--- src/rtl/fetch_pkg.sv ---
// Shared state encoding and constants for the instruction-fetch stage.
package fetch_pkg;

    typedef enum logic [1:0] {
        IDLE,
        RUN,
        WAIT,
        HOLD
    } fetch_state_e;

    localparam logic [31:0] FETCH_NOP_INST = 32'h0000_0000;
    localparam int unsigned PC_INC         = 4;

    function automatic logic [31:0] sat_inc32(input logic [31:0] v);
        return (v == '1) ? v : v + 32'd1;
    endfunction

endpackage

--- src/rtl/ifid_reg.sv ---
// IF/ID pipeline register: reset > flush > stall (hold) > load > bubble.
module ifid_reg
    import fetch_pkg::*;
#(
    parameter int unsigned       ADDR_W   = 32,
    parameter int unsigned       INST_W   = 32,
    parameter logic [INST_W-1:0] NOP_INST = INST_W'(FETCH_NOP_INST)
) (
    input  logic              clk_i,
    input  logic              rst_i,
    input  logic              flush_i,
    input  logic              stall_i,
    input  logic              load_i,
    input  logic [ADDR_W-1:0] pc_i,
    input  logic [INST_W-1:0] inst_i,
    output logic              valid_o,
    output logic [ADDR_W-1:0] pc_o,
    output logic [ADDR_W-1:0] pc4_o,
    output logic [INST_W-1:0] inst_o
);

    logic              valid_q, valid_d;
    logic [ADDR_W-1:0] pc_q, pc_d;
    logic [ADDR_W-1:0] pc4_q, pc4_d;
    logic [INST_W-1:0] inst_q, inst_d;

    always_comb begin
        valid_d = valid_q;
        pc_d    = pc_q;
        pc4_d   = pc4_q;
        inst_d  = inst_q;
        if (flush_i) begin
            valid_d = 1'b0;
            inst_d  = NOP_INST;
        end else if (!stall_i) begin
            if (load_i) begin
                valid_d = 1'b1;
                pc_d    = pc_i;
                pc4_d   = pc_i + ADDR_W'(PC_INC);
                inst_d  = inst_i;
            end else begin
                valid_d = 1'b0;
                inst_d  = NOP_INST;
            end
        end
    end

    always_ff @(posedge clk_i) begin
        if (rst_i) begin
            valid_q <= 1'b0;
            pc_q    <= '0;
            pc4_q   <= ADDR_W'(PC_INC);
            inst_q  <= NOP_INST;
        end else begin
            valid_q <= valid_d;
            pc_q    <= pc_d;
            pc4_q   <= pc4_d;
            inst_q  <= inst_d;
        end
    end

    assign valid_o = valid_q;
    assign pc_o    = pc_q;
    assign pc4_o   = pc4_q;
    assign inst_o  = inst_q;

endmodule

--- src/rtl/fetch_unit.sv ---
// Instruction-fetch stage: issues the PC to instruction memory and loads IF/ID.
// Defining FETCH_PERF_CNT_EN adds saturating accept / miss-cycle counters.
module fetch_unit
    import fetch_pkg::*;
#(
    parameter int unsigned       ADDR_W   = 32,
    parameter int unsigned       INST_W   = 32,
    parameter logic [INST_W-1:0] NOP_INST = INST_W'(FETCH_NOP_INST)
) (
    input  logic              clk_i,
    input  logic              rst_i,
    input  logic              start_i,
    input  logic [ADDR_W-1:0] pc_i,
    output logic              pc_stall_o,
    input  logic              id_stall_i,
    input  logic              flush_i,
    output logic              imem_req_o,
    output logic [ADDR_W-1:0] imem_addr_o,
    input  logic              imem_ack_i,
    input  logic [INST_W-1:0] imem_data_i,
    output logic              ifid_valid_o,
    output logic [ADDR_W-1:0] ifid_pc_o,
    output logic [ADDR_W-1:0] ifid_pc4_o,
    output logic [INST_W-1:0] ifid_inst_o
`ifdef FETCH_PERF_CNT_EN
    ,
    output logic [31:0]       perf_fetch_o,
    output logic [31:0]       perf_miss_o
`endif
);

    fetch_state_e      state_q, state_d;
    fetch_state_e      done_state;
    logic              kill_q, kill_d;
    logic [ADDR_W-1:0] addr_q, addr_d;
    logic [INST_W-1:0] buf_q, buf_d;
    logic              req;
    logic              accept;
    logic [ADDR_W-1:0] acc_pc;
    logic [INST_W-1:0] acc_inst;

    always_comb begin
        state_d     = state_q;
        kill_d      = kill_q;
        addr_d      = addr_q;
        buf_d       = buf_q;
        req         = 1'b0;
        imem_addr_o = pc_i;
        accept      = 1'b0;
        acc_pc      = pc_i;
        acc_inst    = imem_data_i;
        // A finished transaction drops to IDLE if fetching was disabled meanwhile.
        done_state  = start_i ? RUN : IDLE;
        case (state_q)
            IDLE: begin
                if (start_i) state_d = RUN;
            end
            RUN: begin
                req = !(id_stall_i && !flush_i);
                if (req && imem_ack_i) begin
                    accept = !id_stall_i;
                    state_d = done_state;
                end else if (req) begin
                    addr_d  = pc_i;
                    kill_d  = flush_i;
                    state_d = WAIT;
                end else begin
                    state_d = done_state;
                end
            end
            WAIT: begin
                req         = 1'b1;
                imem_addr_o = addr_q;
                acc_pc      = addr_q;
                if (imem_ack_i) begin
                    kill_d = 1'b0;
                    if (kill_q || flush_i) begin
                        state_d = done_state;
                    end else if (!id_stall_i) begin
                        accept  = 1'b1;
                        state_d = done_state;
                    end else begin
                        buf_d   = imem_data_i;
                        state_d = HOLD;
                    end
                end else if (flush_i) begin
                    kill_d = 1'b1;
                end
            end
            HOLD: begin
                imem_addr_o = addr_q;
                acc_pc      = addr_q;
                acc_inst    = buf_q;
                if (flush_i) begin
                    state_d = done_state;
                end else if (!id_stall_i) begin
                    accept  = 1'b1;
                    state_d = done_state;
                end
            end
            default: state_d = IDLE;
        endcase
    end

    always_ff @(posedge clk_i) begin
        if (rst_i) begin
            state_q <= IDLE;
            kill_q  <= 1'b0;
            addr_q  <= '0;
            buf_q   <= '0;
        end else begin
            state_q <= state_d;
            kill_q  <= kill_d;
            addr_q  <= addr_d;
            buf_q   <= buf_d;
        end
    end

    assign imem_req_o = req;
    assign pc_stall_o = !(accept || flush_i);

    ifid_reg #(
        .ADDR_W  (ADDR_W),
        .INST_W  (INST_W),
        .NOP_INST(NOP_INST)
    ) u_ifid (
        .clk_i  (clk_i),
        .rst_i  (rst_i),
        .flush_i(flush_i),
        .stall_i(id_stall_i),
        .load_i (accept),
        .pc_i   (acc_pc),
        .inst_i (acc_inst),
        .valid_o(ifid_valid_o),
        .pc_o   (ifid_pc_o),
        .pc4_o  (ifid_pc4_o),
        .inst_o (ifid_inst_o)
    );

`ifdef FETCH_PERF_CNT_EN
    logic [31:0] perf_fetch_q, perf_fetch_d;
    logic [31:0] perf_miss_q, perf_miss_d;

    always_comb begin
        perf_fetch_d = accept ? sat_inc32(perf_fetch_q) : perf_fetch_q;
        perf_miss_d  = (state_q == WAIT) ? sat_inc32(perf_miss_q) : perf_miss_q;
    end

    always_ff @(posedge clk_i) begin
        if (rst_i) begin
            perf_fetch_q <= '0;
            perf_miss_q  <= '0;
        end else begin
            perf_fetch_q <= perf_fetch_d;
            perf_miss_q  <= perf_miss_d;
        end
    end

    assign perf_fetch_o = perf_fetch_q;
    assign perf_miss_o  = perf_miss_q;
`endif

endmodule

--- config.mk ---
export PLATFORM = asap7
export DESIGN_NAME = fetch_unit
export DESIGN_NICKNAME = d
export VERILOG_FILES = /design/src/rtl/fetch_pkg.sv /design/src/rtl/ifid_reg.sv /design/src/rtl/fetch_unit.sv
export SDC_FILE = /design/constraint.sdc
export NUM_CORES = 1
export LEC_CHECK = 0
export BUFFER_PORTS_ARGS = -buffer_cell BUFx2_ASAP7_75t_R
export CORE_MARGIN = 1
export CORE_UTILIZATION = 35
export CORNER = BC
export CTS_BUF_LIST = BUFx2_ASAP7_75t_R
export DETAILED_ROUTE_END_ITERATION = 16
export PLACE_DENSITY = 0.67
export SYNTH_ARGS = -nofsm -noshare
export SYNTH_HDL_FRONTEND = slang
export SYNTH_SLANG_ARGS = --single-unit
export TNS_END_PERCENT = 50
--- constraint.sdc ---
# times in ps, capacitances in fF
create_clock -name clk_i -period 550 [get_ports clk_i]
set_clock_uncertainty 15 [all_clocks]
set_input_delay 27.5 -clock clk_i [delete_from_list [all_inputs] [get_ports clk_i]]
set_output_delay 27.5 -clock clk_i [all_outputs]
set_load 0.5 [all_outputs]
==> results of run 1 <==
## sequential cells by signal, summed over array words and instances (netlist names)
signal,flops
u_ifid.pc4_o,32
u_ifid.inst_o,32
buf_q,32
addr_q,32
u_ifid.pc_o,30
kill_q,1
u_ifid.valid_o,1
state_q,2
## logic make-up after synthesis
group / count (synthesis) / synth area share
AOI/OAI and AO/OA: 272 / 0.250
xor gates and xnor gates: 16 / 0.0215
buffers and inverters: 196 / 0.0931
DFF: 162 / 0.395
and+or+nand+nor: 317 / 0.240
## metrics by stage
step	hold slack, ps	worst slack [ps]
4_1_cts	0.268	192
5_1_grt	0.0772	177
3_5_place_dp	30.4	222
3_3_place_gp	30.4	224
6_report	4.69	198
2_1_floorplan	19.2	294
## cell type report
| type | count | area, µm² |
|---|---|---|
| clock buffer | 21 | 1.53 |
| clock inverter | 7 | 0.496 |
| fill | 1731 | 188 |
| inverter | 113 | 4.97 |
| multi-input combinational | 605 | 61.4 |
| sequential | 162 | 47.2 |
| tap | 136 | 3.97 |
| timing repair buffer | 419 | 30.9 |
## power breakdown
part,internal (mW),switching (mW)
clock network,0.0569,0.154
logic,0.105,0.0838
registers,0.465,0.0117
## layout by cell type, fill, tap and decap left out
| master | n |
|---|---|
| OA22x2_ASAP7_75t_R | 1 |
| DFFHQNx1_ASAP7_75t_R | 162 |
| OA211x2_ASAP7_75t_R | 142 |
| BUFx2_ASAP7_75t_R | 434 |
| BUFx12f_ASAP7_75t_R | 1 |
| BUFx3_ASAP7_75t_R | 4 |
| AND3x1_ASAP7_75t_R | 10 |
| AND4x1_ASAP7_75t_R | 5 |
| AO221x1_ASAP7_75t_R | 1 |
| NOR2x2_ASAP7_75t_R | 1 |
| NOR2x1_ASAP7_75t_R | 23 |
| AND2x2_ASAP7_75t_R | 46 |
| NAND3x1_ASAP7_75t_R | 7 |
| NAND2x1_ASAP7_75t_R | 166 |
| INVx5_ASAP7_75t_R | 1 |
| XOR2x2_ASAP7_75t_R | 2 |
| INVx1_ASAP7_75t_R | 111 |
| NAND2x2_ASAP7_75t_R | 1 |
| AO32x1_ASAP7_75t_R | 4 |
| OA21x2_ASAP7_75t_R | 81 |
| OR3x1_ASAP7_75t_R | 18 |
| INVx3_ASAP7_75t_R | 3 |
| OR4x1_ASAP7_75t_R | 9 |
| BUFx6f_ASAP7_75t_R | 1 |
| NOR3x1_ASAP7_75t_R | 3 |
| AOI21x1_ASAP7_75t_R | 7 |
| AO21x1_ASAP7_75t_R | 28 |
| OR2x2_ASAP7_75t_R | 25 |
| AO21x2_ASAP7_75t_R | 1 |
| XNOR2x2_ASAP7_75t_R | 14 |
| INVx2_ASAP7_75t_R | 5 |
| AO22x1_ASAP7_75t_R | 4 |
| AND5x1_ASAP7_75t_R | 3 |
| OAI21x1_ASAP7_75t_R | 1 |
| AO222x2_ASAP7_75t_R | 1 |
| AOI22x1_ASAP7_75t_R | 1 |
## tightest hold or removal path: cells and delay by family
family | cells | cell delay (ps)
buffers and inverters | 4 | 48
AO/OA/AOI/OAI | 1 | 21
## final timing paths
path	startpoint	endpoint	slack, ps	cells after the start
worst max-delay path	state_q[1]$_SDFFE_PP0P_	pc_stall_o	198	6
worst min-delay path	imem_data_i[30]	buf_q[30]$_SDFFE_PP0P_	5	5
worst max register to register	state_q[1]$_SDFFE_PP0P_	buf_q[11]$_SDFFE_PP0P_	204	5
worst min register to register	u_ifid.pc4_o[15]$_SDFFE_PP0P_	u_ifid.pc4_o[15]$_SDFFE_PP0P_	32	2
## layer usage
layer	vias up	wire length (µm)	track usage	share of wire
M3	531	1360	0.164	0.47
M2	5188	1150	0.189	0.40
M4	156	239	0.0247	0.083
M7	-	0	0	0
M1	3918	-	-	-
M5	0	150	0.0297	0.052
M6	0	0	0	0
==> results.txt, run 1 <==
- The die covers between 400 and 500 µm².
* Clock-pin slew reported for the worst setup and hold paths after clock tree synthesis: 31 ps
- STA puts the critical path data arrival time at 309 ps.
- Counting stages on the worst path, the most repeated cell is NOR2x1_ASAP7_75t_R.
- By startpoint and endpoint, the worst setup path is classified as reg -> out.
- Setup bufs post-CTS: 0
- At the pin with the least slew margin, the transition time is 245 ps.
- Worst ir drop on vdd: 0.00160 V
- Initial cell density of the core: 0.354
- Non-filler cells, final: 1463
* Sum of overflow across all layers after global routing: 0
- Buffers placed on the I/O ports in this run total 200.
- Leakage: around 100 nW
- CTS root buf: BUFx2_ASAP7_75t_R
- Synthesis-to-finish area growth: 25.8%
- The finished cells cover 150 µm².
* CP Data Required Time: 507 ps
* Fin. Hold Viols: 0
* Share of cells above drive strength 1: 0.576
- STA classifies the critical path startpoint as a flop.
- Wires add up to 2890 µm.
- Setup-failing EPs final: 0
- The die is 20.5 µm wide.
* Cts hold-fix bufs: 201
- Counting every sink on the clock net gives 162.
- Max stage delay on crit path: 63 ps
- The path class of the tightest hold or removal check is in -> reg.
- Clock latency on the worst-skew pair, taken at its later pin, is 62 ps.
- Total standard cell area after synthesis: 120 µm²
- Total of max-cap violations: 0
- Ranked by total cell area, the synthesized netlist is headed by DFFHQNx1_ASAP7_75t_R, OA211x2_ASAP7_75t_R, NAND2x1_ASAP7_75t_R.
- Yosys top cell by area: DFFHQNx1_ASAP7_75t_R
- Synth cell count leaders: NAND2x1_ASAP7_75t_R, DFFHQNx1_ASAP7_75t_R, OA211x2_ASAP7_75t_R
- TritonCTS built the clock tree.
- Cells resized by post-CTS repair: 0
- The flow ran to the end, and the final reports show no timing, DRC or antenna violations.
- For this run, the detailed router's first-pass iteration total came to 6.
* Wire length of the first global-routing pass: 4450 µm
- Number of I/O pins: ~200
* Max Clk Rate: 2840 MHz
* Core Box Area: 338 µm²
* Bufs on Longest Clock Path: 2
- Drt drc: 0
- Most used standard cell by instance count after synthesis: NAND2x1_ASAP7_75t_R
* Post-Route Setup TNS: 0 ps
* Core utilization of the finished layout: 0.445
- Counting distinct cell types in the post-synthesis netlist gives 28.
- The completed layout was analyzed and its total power is 0.876 mW.
- Synthesis produced a netlist with a net count of just over 1000.
- The share of the Yosys chip area taken by registers is 0.395.
- Placed cell count: 1222
- Diode insertion count for antenna repair: 0
* Gp weighted congestion: 0.551
- The wire-length estimate of the detail-placed layout is about 2000 µm.
- The floorplan has between 60 and 70 rows.
- CP cell instances: BUFx3 -> OR3x1 -> OA22x2 -> NOR2x1 -> NOR2x1 -> BUFx2
- Crit path max fanout: 37
- Flip-flop and latch count after synthesis: 162
- Number of global-route vias before repair: ~9000
- Worst slew margin: 0.235
* Predominant post-synthesis flop cell: DFFHQNx1_ASAP7_75t_R
* Post-route antenna net violation count: 0
- In the synthesized netlist, the number of instances is between 900 and 1000.
* Clock buffer count from CTS: 17
* Fraction of post-synthesis cell area in the top cell type by area: 0.395
- For this run, the total global-route usage over all layers was measured as 0.0833.
- For this block, the via count after detailed routing is 9793.
- STA classifies the critical path endpoint as a primary output.
- Maximum number of pins on one net before global-route repair: between 70 and 80
- Slowest library cell on the worst path: NOR2x1_ASAP7_75t_R
* DIE HEIGHT: approximately 20 µm
- After detailed placement, the total cell area comes to 133 µm².
- Number of synthesis warnings: 1
* Final Cycle Share: 0.640
* Setup repair after global routing missed its margin: no
* Final Net Count: 1388
- Subtracting the final worst setup slack from the clock period gives 352 ps.
- The clock tree synthesis step divided the H-tree into 4 levels.
- In this run the mean area of a mapped cell was 0.124 µm².
* Buffering stage count on the worst path with inverters included: 2
* Pwr/cell area: 5830 nW/µm²
* Post-synthesis async set-or-reset flop share: 0
- Initial DRC Count: 204
- Via density per instance: about 6.7
- Final Max Tran Viols: 0
- Category of cells accounting for the largest share of critical-path delay: simple AND/OR/NAND/NOR gates
- Drt wl/cell: 1.98 µm
Power figures use the tool's default switching activity.
==> inputs of run 2 (changes only) <==
--- a/config.mk
+++ b/config.mk
@@ -11,7 +11,7 @@
 export CORNER = BC
 export CTS_BUF_LIST = BUFx2_ASAP7_75t_R
 export DETAILED_ROUTE_END_ITERATION = 16
-export PLACE_DENSITY = 0.67
+export PLACE_DENSITY = 0.69
 export SYNTH_ARGS = -nofsm -noshare
 export SYNTH_HDL_FRONTEND = slang
 export SYNTH_SLANG_ARGS = --single-unit
==> constraint.sdc (replaced) <==
# times in ps, capacitances in fF
create_clock -name clk_i -period 280 [get_ports clk_i]
set_clock_uncertainty 15 [all_clocks]
set_input_delay 14 -clock clk_i [delete_from_list [all_inputs] [get_ports clk_i]]
set_output_delay 14 -clock clk_i [all_outputs]
set_load 0.5 [all_outputs]
==> run 2 against run 1 <==
Routed wire length rose by 6.7%. Flip-flop and latch count is the same. Register-to-register slack got worse by 200 ps. First-iteration DRC count unchanged. Clock power rose by 110%. Die area is the same. Critical path type is now reg -> reg.
==> results.txt, run 2 (same netlist as run 1, synthesis figures left out) <==
* Outcome: finished clean
- Reg-to-reg setup timing slack: 6 ps
- Drt wl/cell: ~1.9 µm
* GRT Overall Usage: 0.0883
* Via density per instance: 6.48
- The worst setup path is of the reg -> reg kind.
- Synthesis-to-finish area growth: 35.7%
- Nature of the critical path startpoint: flop
* Number of cell instances on the worst register-to-register path: 9
- M2 routed wirelength after detailed routing: 1180 µm
- CTS placed an instance of BUFx2_ASAP7_75t_R at the clock tree root.
- Total of max-cap violations: 0
* Beginning of the worst hold path: id_stall_i
- Data on the critical path arrives at its endpoint at 315 ps.
- HP Class: in -> reg
* Crit path max fanout: 10
* Pwr/cell area: 11000 nW/µm²
- In the finished design, the share of the clock period the worst path needs comes to 0.979.
- The routed design could run at a clock period as short as 274 ps.
- The floorplan has 68 rows.
- Clock latency on the worst-skew pair, taken at its later pin, is about 63 ps.
- Of the total power, registers draw 0.526.
- Setup repair after global routing left no endpoint under its margin.
- CTS sink cnt: 162
- Sum of M3 wire segment lengths after detailed routing: 1530 µm
* Leakage: around 110 nW
- 0 antenna diodes ended up in the layout.
- The worst-case IR drop observed on VDD is 0.00296 V.
* Drt drc: 0
* Share of cells above drive strength 1: 0.619
- In the post-route analysis, the smallest setup slack over all paths is 5.99 ps.
- For the pin with the worst max-slew slack, the measured transition is 103 ps.
- TritonCTS built the clock tree.
* FF-to-FF End: u_ifid.pc4_o[28]$_SDFFE_PP0P_
- CP Data Required Time: 321 ps
- Including well taps, the total number of placed cells is 1253.
* Fin. Hold Viols: 0
* Post-detailed-placement half-perimeter wirelength: 2130 µm
- Adding up every negative setup slack in the final design gives 0 ps.
- Wire length of the first global-routing pass: 4710 µm
- Initial cell density of the core: 0.354
- The congestion estimate from routability-driven global placement came to 0.558.
- Part of the total power dissipated in combinational logic: 0.230
- DIE HEIGHT: 20.5 µm
* Worst slew margin: 0.679
* Sink of the worst hold path: state_q[1]$_SDFFE_PP0P_
- Total number of vias: 10400
* Int Power: 1.26 mW
* H-Tree Level Count: 4
- The floorplan step defined a die boundary enclosing 420 µm².
- FILL cells: 1713
* M4 WL post-DR: 225 µm
* Cell count of the worst hold path: 6
- Of the total power, the share spent switching nets is 0.294.
- Clock buffer count from CTS: 17
* Most used cells in the layout excluding fill and tap cells: BUFx2_ASAP7_75t_R, NAND2x1_ASAP7_75t_R, DFFHQNx1_ASAP7_75t_R
- For this block, the routed nets add up to slightly above 3000 µm of wire.
- Clock-pin slew reported for the worst setup and hold paths after clock tree synthesis: 31 ps
- The first TritonRoute pass finished after 4 iterations.
- Final Max Tran Viols: 0
- Sum of overflow across all layers after global routing: 0
* Bufs on Longest Clock Path: 2
* Final Net Count: about 1500
* Number of I/O pins: 201
* Maximum number of pins on one net before global-route repair: 50
* # port buffers: 200
- The number of global-route vias before repair came to 9736.
- Most common library cell in the layout ignoring fill and taps: BUFx2_ASAP7_75t_R
* Setup-failing EPs final: 0
* Post-route antenna net violation count: 0
* Net switching component of the power: approximately 0.52 mW
* Initial DRC Count: slightly above 200
* Placement-stage worst setup slack: roughly 12 ps
* Non-filler cells, final: 1608
- In this run the critical register-to-register path is launched from state_q[1]$_SDFFE_PP0P_.
- Core Box Area: 338 µm²
- The share of total power dissipated in the clock network is 0.244.
* Worst setup EP type: flop
- The die is 20.5 µm wide.
- Max Clk Rate: 3650 MHz
[run 2: changes by cell type in the layout (fill, tap and decap cells not counted), moves of 2 or more]
cell and change:
BUFx2_ASAP7_75t_R +103, BUFx6f_ASAP7_75t_R +17, INVx2_ASAP7_75t_R +4, BUFx3_ASAP7_75t_R +20, INVx4_ASAP7_75t_R +2
[run 2: power groups by stage]
stage / Clock (mW) / Sequential (mW) / Combinational, mW
finish: 0.436 / 0.937 / 0.410
global route: 0.466 / 0.939 / 0.429
CTS: 0.441 / 0.937 / 0.390
detailed placement: 0 / 0.972 / 0.315
global placement: 0 / 0.972 / 0.313
floorplan: 0 / 0.968 / 0.226
[run 2: per-stage QoR]
stage / instance area [µm²] / power, mW / hold slack (ps) / util
2_1_floorplan: 120 / 1.19 / 5.66 / -
3_3_place_gp: 136 / 1.29 / 22.6 / 0.403
3_5_place_dp: 136 / 1.29 / 22.7 / 0.403
4_1_cts: 158 / 1.77 / -16.2 / 0.466
5_1_grt: 162 / 1.83 / -0.231 / 0.480
6_report: 162 / 1.78 / 5.48 / 0.480
[run 2: worst max path at each step]
stage                            start                            end  cells after the start
2_1_floorplan  state_q[1]$_SDFFE_PP0P_  u_ifid.pc4_o[30]$_SDFFE_PP0P_                      8
3_3_place_gp   state_q[1]$_SDFFE_PP0P_  u_ifid.pc4_o[28]$_SDFFE_PP0P_                      8
3_5_place_dp   state_q[1]$_SDFFE_PP0P_  u_ifid.pc4_o[30]$_SDFFE_PP0P_                      7
4_1_cts        state_q[1]$_SDFFE_PP0P_  u_ifid.pc4_o[30]$_SDFFE_PP0P_                      8
5_1_grt        state_q[1]$_SDFFE_PP0P_  u_ifid.pc4_o[30]$_SDFFE_PP0P_                      8
6_report       state_q[1]$_SDFFE_PP0P_  u_ifid.pc4_o[28]$_SDFFE_PP0P_                      9
[run 2: routing by layer]
metal / up-vias / GRT usage / part of all wire
M7: - / 0 / 0
M6: 0 / 0 / 0
M1: 4204 / - / -
M3: 539 / 0.184 / 0.49
M4: 159 / 0.0256 / 0.073
M5: 2 / 0.0297 / 0.050
M2: 5513 / 0.190 / 0.38
[run 2: final cells by class]
type                       instances  area [µm²]  area share
timing repair buffer             560        42.5       0.262
inverter                         113        4.97      0.0306
multi-input combinational        605        61.4       0.378
tap                              136        3.97      0.0244
sequential                       162        47.2       0.291
clock inverter                    13       0.875     0.00539
clock buffer                      19        1.39     0.00853
[run 2: worst max-delay path, cell delays in order (launching register included)]
cell	delay [ps]
DFFHQNx1_ASAP7_75t_R	42
BUFx6f_ASAP7_75t_R	17
BUFx3_ASAP7_75t_R	20
OR3x1_ASAP7_75t_R	30
AO22x1_ASAP7_75t_R	21
OR3x2_ASAP7_75t_R	35
BUFx3_ASAP7_75t_R	21
OR4x1_ASAP7_75t_R	26
XNOR2x2_ASAP7_75t_R	21
OA21x2_ASAP7_75t_R	15
[run 2: what timing repair did]
| item | 4_1_cts | 5_1_grt |
|---|---|---|
| pin swaps | 0 | 4 |
| gates resized for setup | 4 | 0 |
| endpoints found under the hold margin | 157 | 70 |
| hold buffers | 259 | 59 |
| endpoints found under the setup margin | 1 | 3 |
| setup buffers | 2 | 4 |
==> inputs of run 3 (changes only) <==
--- a/config.mk
+++ b/config.mk
@@ -9,7 +9,7 @@
 export CORE_MARGIN = 1
 export CORE_UTILIZATION = 35
 export CORNER = BC
-export CTS_BUF_LIST = BUFx2_ASAP7_75t_R
+export CTS_BUF_LIST = BUFx4_ASAP7_75t_R
 export DETAILED_ROUTE_END_ITERATION = 16
 export PLACE_DENSITY = 0.69
 export SYNTH_ARGS = -nofsm -noshare
==> run 3 against run 2 <==
Final cell count down 3.5%. Flip-flop and latch count unchanged. Sequential share of layout area up 0.65 points. Worst setup slack worse by 0.27 ps. Critical path type unchanged. Largest power group unchanged.
==> results.txt, run 3 (same netlist as run 1, synthesis figures left out) <==
* Outcome: finished clean
* Drt drc: 0
- Worst setup EP type: flop
- The startpoint identified for the worst register-to-register timing path is state_q[1]$_SDFFE_PP0P_.
- Summing all non-filler instances in the final layout gives an area of 159 µm².
* HP Class: in -> reg
- The die is 20.5 µm tall.
- Pin placement for this block handled 201 I/O pins.
- The tree built by TritonCTS fans out to 162 sinks.
- Sum of overflow across all layers after global routing: 0
- Nature of the critical path startpoint: flop
- Summed over all cells, the static leakage comes to roughly 110 nW.
- For this run, the slowest stage of the critical path takes approximately 40 ps.
- The first global-routing pass estimated 4710 µm of wire.
* Bufs on Longest Clock Path: 2
* CTS root buf: BUFx4_ASAP7_75t_R
- Max Clk Rate: 3650 MHz
- Diode insertion count for antenna repair: 0
* Slowest library cell on the worst path: DFFHQNx1_ASAP7_75t_R
- Entering global routing, the biggest net connects 50 pins.
- Final Net Count: 1473
* Area post-placement: between 100 and 150 µm²
- Buffering stage count on the worst path with inverters included: 2
- Total Wirelength: 3040 µm
- Clock buffer count from CTS: 17
* Source-to-sink clock delay at the later pin of the worst-skew pair: 57 ps
- Post-detailed-placement half-perimeter wirelength: 2130 µm
- The clock tree synthesis step divided the H-tree into 4 levels.
- The initial utilization of the core area, before any placement, comes to 0.354.
- The count of nets left with antenna violations once routing finished came out at 0.
* Critical Path Start: state_q[1]$_SDFFE_PP0P_
* Worst slew margin: 0.684
- Final hold analysis gives a worst-case slack of 3.93 ps.
* Worst ir drop on vdd: 0.00378 V
- Post-layout worst setup margin: about 5.7 ps
- Via density per instance: 6.57
* Pin slew with the least headroom to its limit: 101 ps
- Most used cells in the layout excluding fill and tap cells: BUFx2_ASAP7_75t_R, NAND2x1_ASAP7_75t_R, DFFHQNx1_ASAP7_75t_R
* Beginning of the worst hold path: pc_i[11]
- Setup-failing EPs final: 0
- At the placement stage, the worst setup path has a slack of between 10 and 15 ps.
- Among the stages of the critical path, the cell type that occurs most often is OR3x1_ASAP7_75t_R.
- Of all nets on the critical path, the largest fanout is 29.
- Clock-pin slew was measured on the worst setup and hold paths at 21 ps.
* GRT Overall Usage: 0.0881
- Of the cells placed in the final design, the portion with a size suffix greater than 1 is 0.603.
- The number of global-route vias before repair came to a little under 10000.
* TritonCTS clock tree: built
- Initial DRC Count: 145
* Core Box Area: 338 µm²
- Most common library cell in the layout ignoring fill and taps: BUFx2_ASAP7_75t_R
- STA puts the critical path data arrival time at 309 ps.
- Data on the critical path is required at its endpoint by between 300 and 400 ps.
* Row Count: 68
- # port buffers: 200
* Minimum period implied by the final worst setup slack: roughly 270 ps
* Post-Route Setup TNS: 0 ps
- CP cell instances: BUFx10 -> OR3x1 -> AO22x1 -> OR3x1 -> BUFx3 -> OR4x1 -> XNOR2x2 -> OA21x2
- Drt wl/cell: 1.96 µm
- Start-to-end type of the worst setup path: reg -> reg
- The area growth from synthesis to layout is 32.8%.
- Horizontal extent of the die: 20.5 µm
- The tool flagged a number of max-cap violations equal to 0.
* Fin. Hold Viols: 0
- Of the available clock period, the critical path in the final layout requires 0.980.
- Category of cells accounting for the largest share of critical-path delay: simple AND/OR/NAND/NOR gates
- The max-slew violation total from the final report was 0.
- The detailed router placed 10200 vias in this run.
* Gp weighted congestion: 0.558
- The floorplan step defined a die boundary enclosing 420 µm².
- FILL cells: around 1700
* Number of search-and-repair iterations in the first detailed-routing pass: 3
- Pwr/cell area: 11500 nW/µm²
## run 3: cell count changes in the layout (fill, tap and decap cells not counted), sizes merged
cell	before	now
BUF	579	523
## run 3: per-stage QoR
stage	utilization	power, mW	std cells
detailed placement	0.403	1.29	1253
finish	0.470	1.83	1552
global placement	0.403	1.29	1253
floorplan	-	1.19	963
global route	0.470	1.88	1552
CTS	0.467	1.84	1542
## run 3: final timing paths
kind	end	slack, ps	cells after the start
setup / recovery	u_ifid.pc4_o[28]$_SDFFE_PP0P_	6	8
hold / removal	addr_q[11]$_SDFFE_PP0P_	4	5
setup reg to reg	u_ifid.pc4_o[28]$_SDFFE_PP0P_	6	8
hold reg to reg	u_ifid.pc4_o[15]$_SDFFE_PP0P_	31	2
## run 3: what timing repair did
action                                  CTS  global route
setup buffers                             0             1
hold buffers                            258             9
resized for setup                         1             5
hold endpoints to repair                148             9
endpoints found under the setup margin    1            26
pin swaps                                 0             2
## run 3: worst reg2reg max path: stages (launching register included)
cell,delay [ps]
DFFHQNx1_ASAP7_75t_R,40
BUFx10_ASAP7_75t_R,26
OR3x1_ASAP7_75t_R,35
AO22x1_ASAP7_75t_R,21
OR3x1_ASAP7_75t_R,40
BUFx3_ASAP7_75t_R,28
OR4x1_ASAP7_75t_R,26
XNOR2x2_ASAP7_75t_R,21
OA21x2_ASAP7_75t_R,15
## run 3: per-layer routing
layer	global-route usage	routed length (µm)	part of all wire
M2	0.190	1180	0.39
M3	0.184	1500	0.49
M4	0.0239	207	0.068
M5	0.0291	154	0.051
M6	0	0	0
M7	0	0	0
## run 3: final cells by class
type	instances	area, µm²	share of cell area
Timing Repair Buffer	504	38.4	0.242
Tap cell	136	3.97	0.0250
Inverter	113	5.02	0.0316
Clock buffer	19	1.94	0.0122
Clock inverter	13	0.875	0.00551
Multi-Input combinational cell	605	61.4	0.387
Sequential cell	162	47.2	0.297
## run 3: where the power goes
group	leakage, nW	internal [mW]	switching, mW
Sequential	26.6	0.914	0.0233
Clock	2.00	0.181	0.321
Combinational	82.0	0.220	0.173
Total	111	1.31	0.517
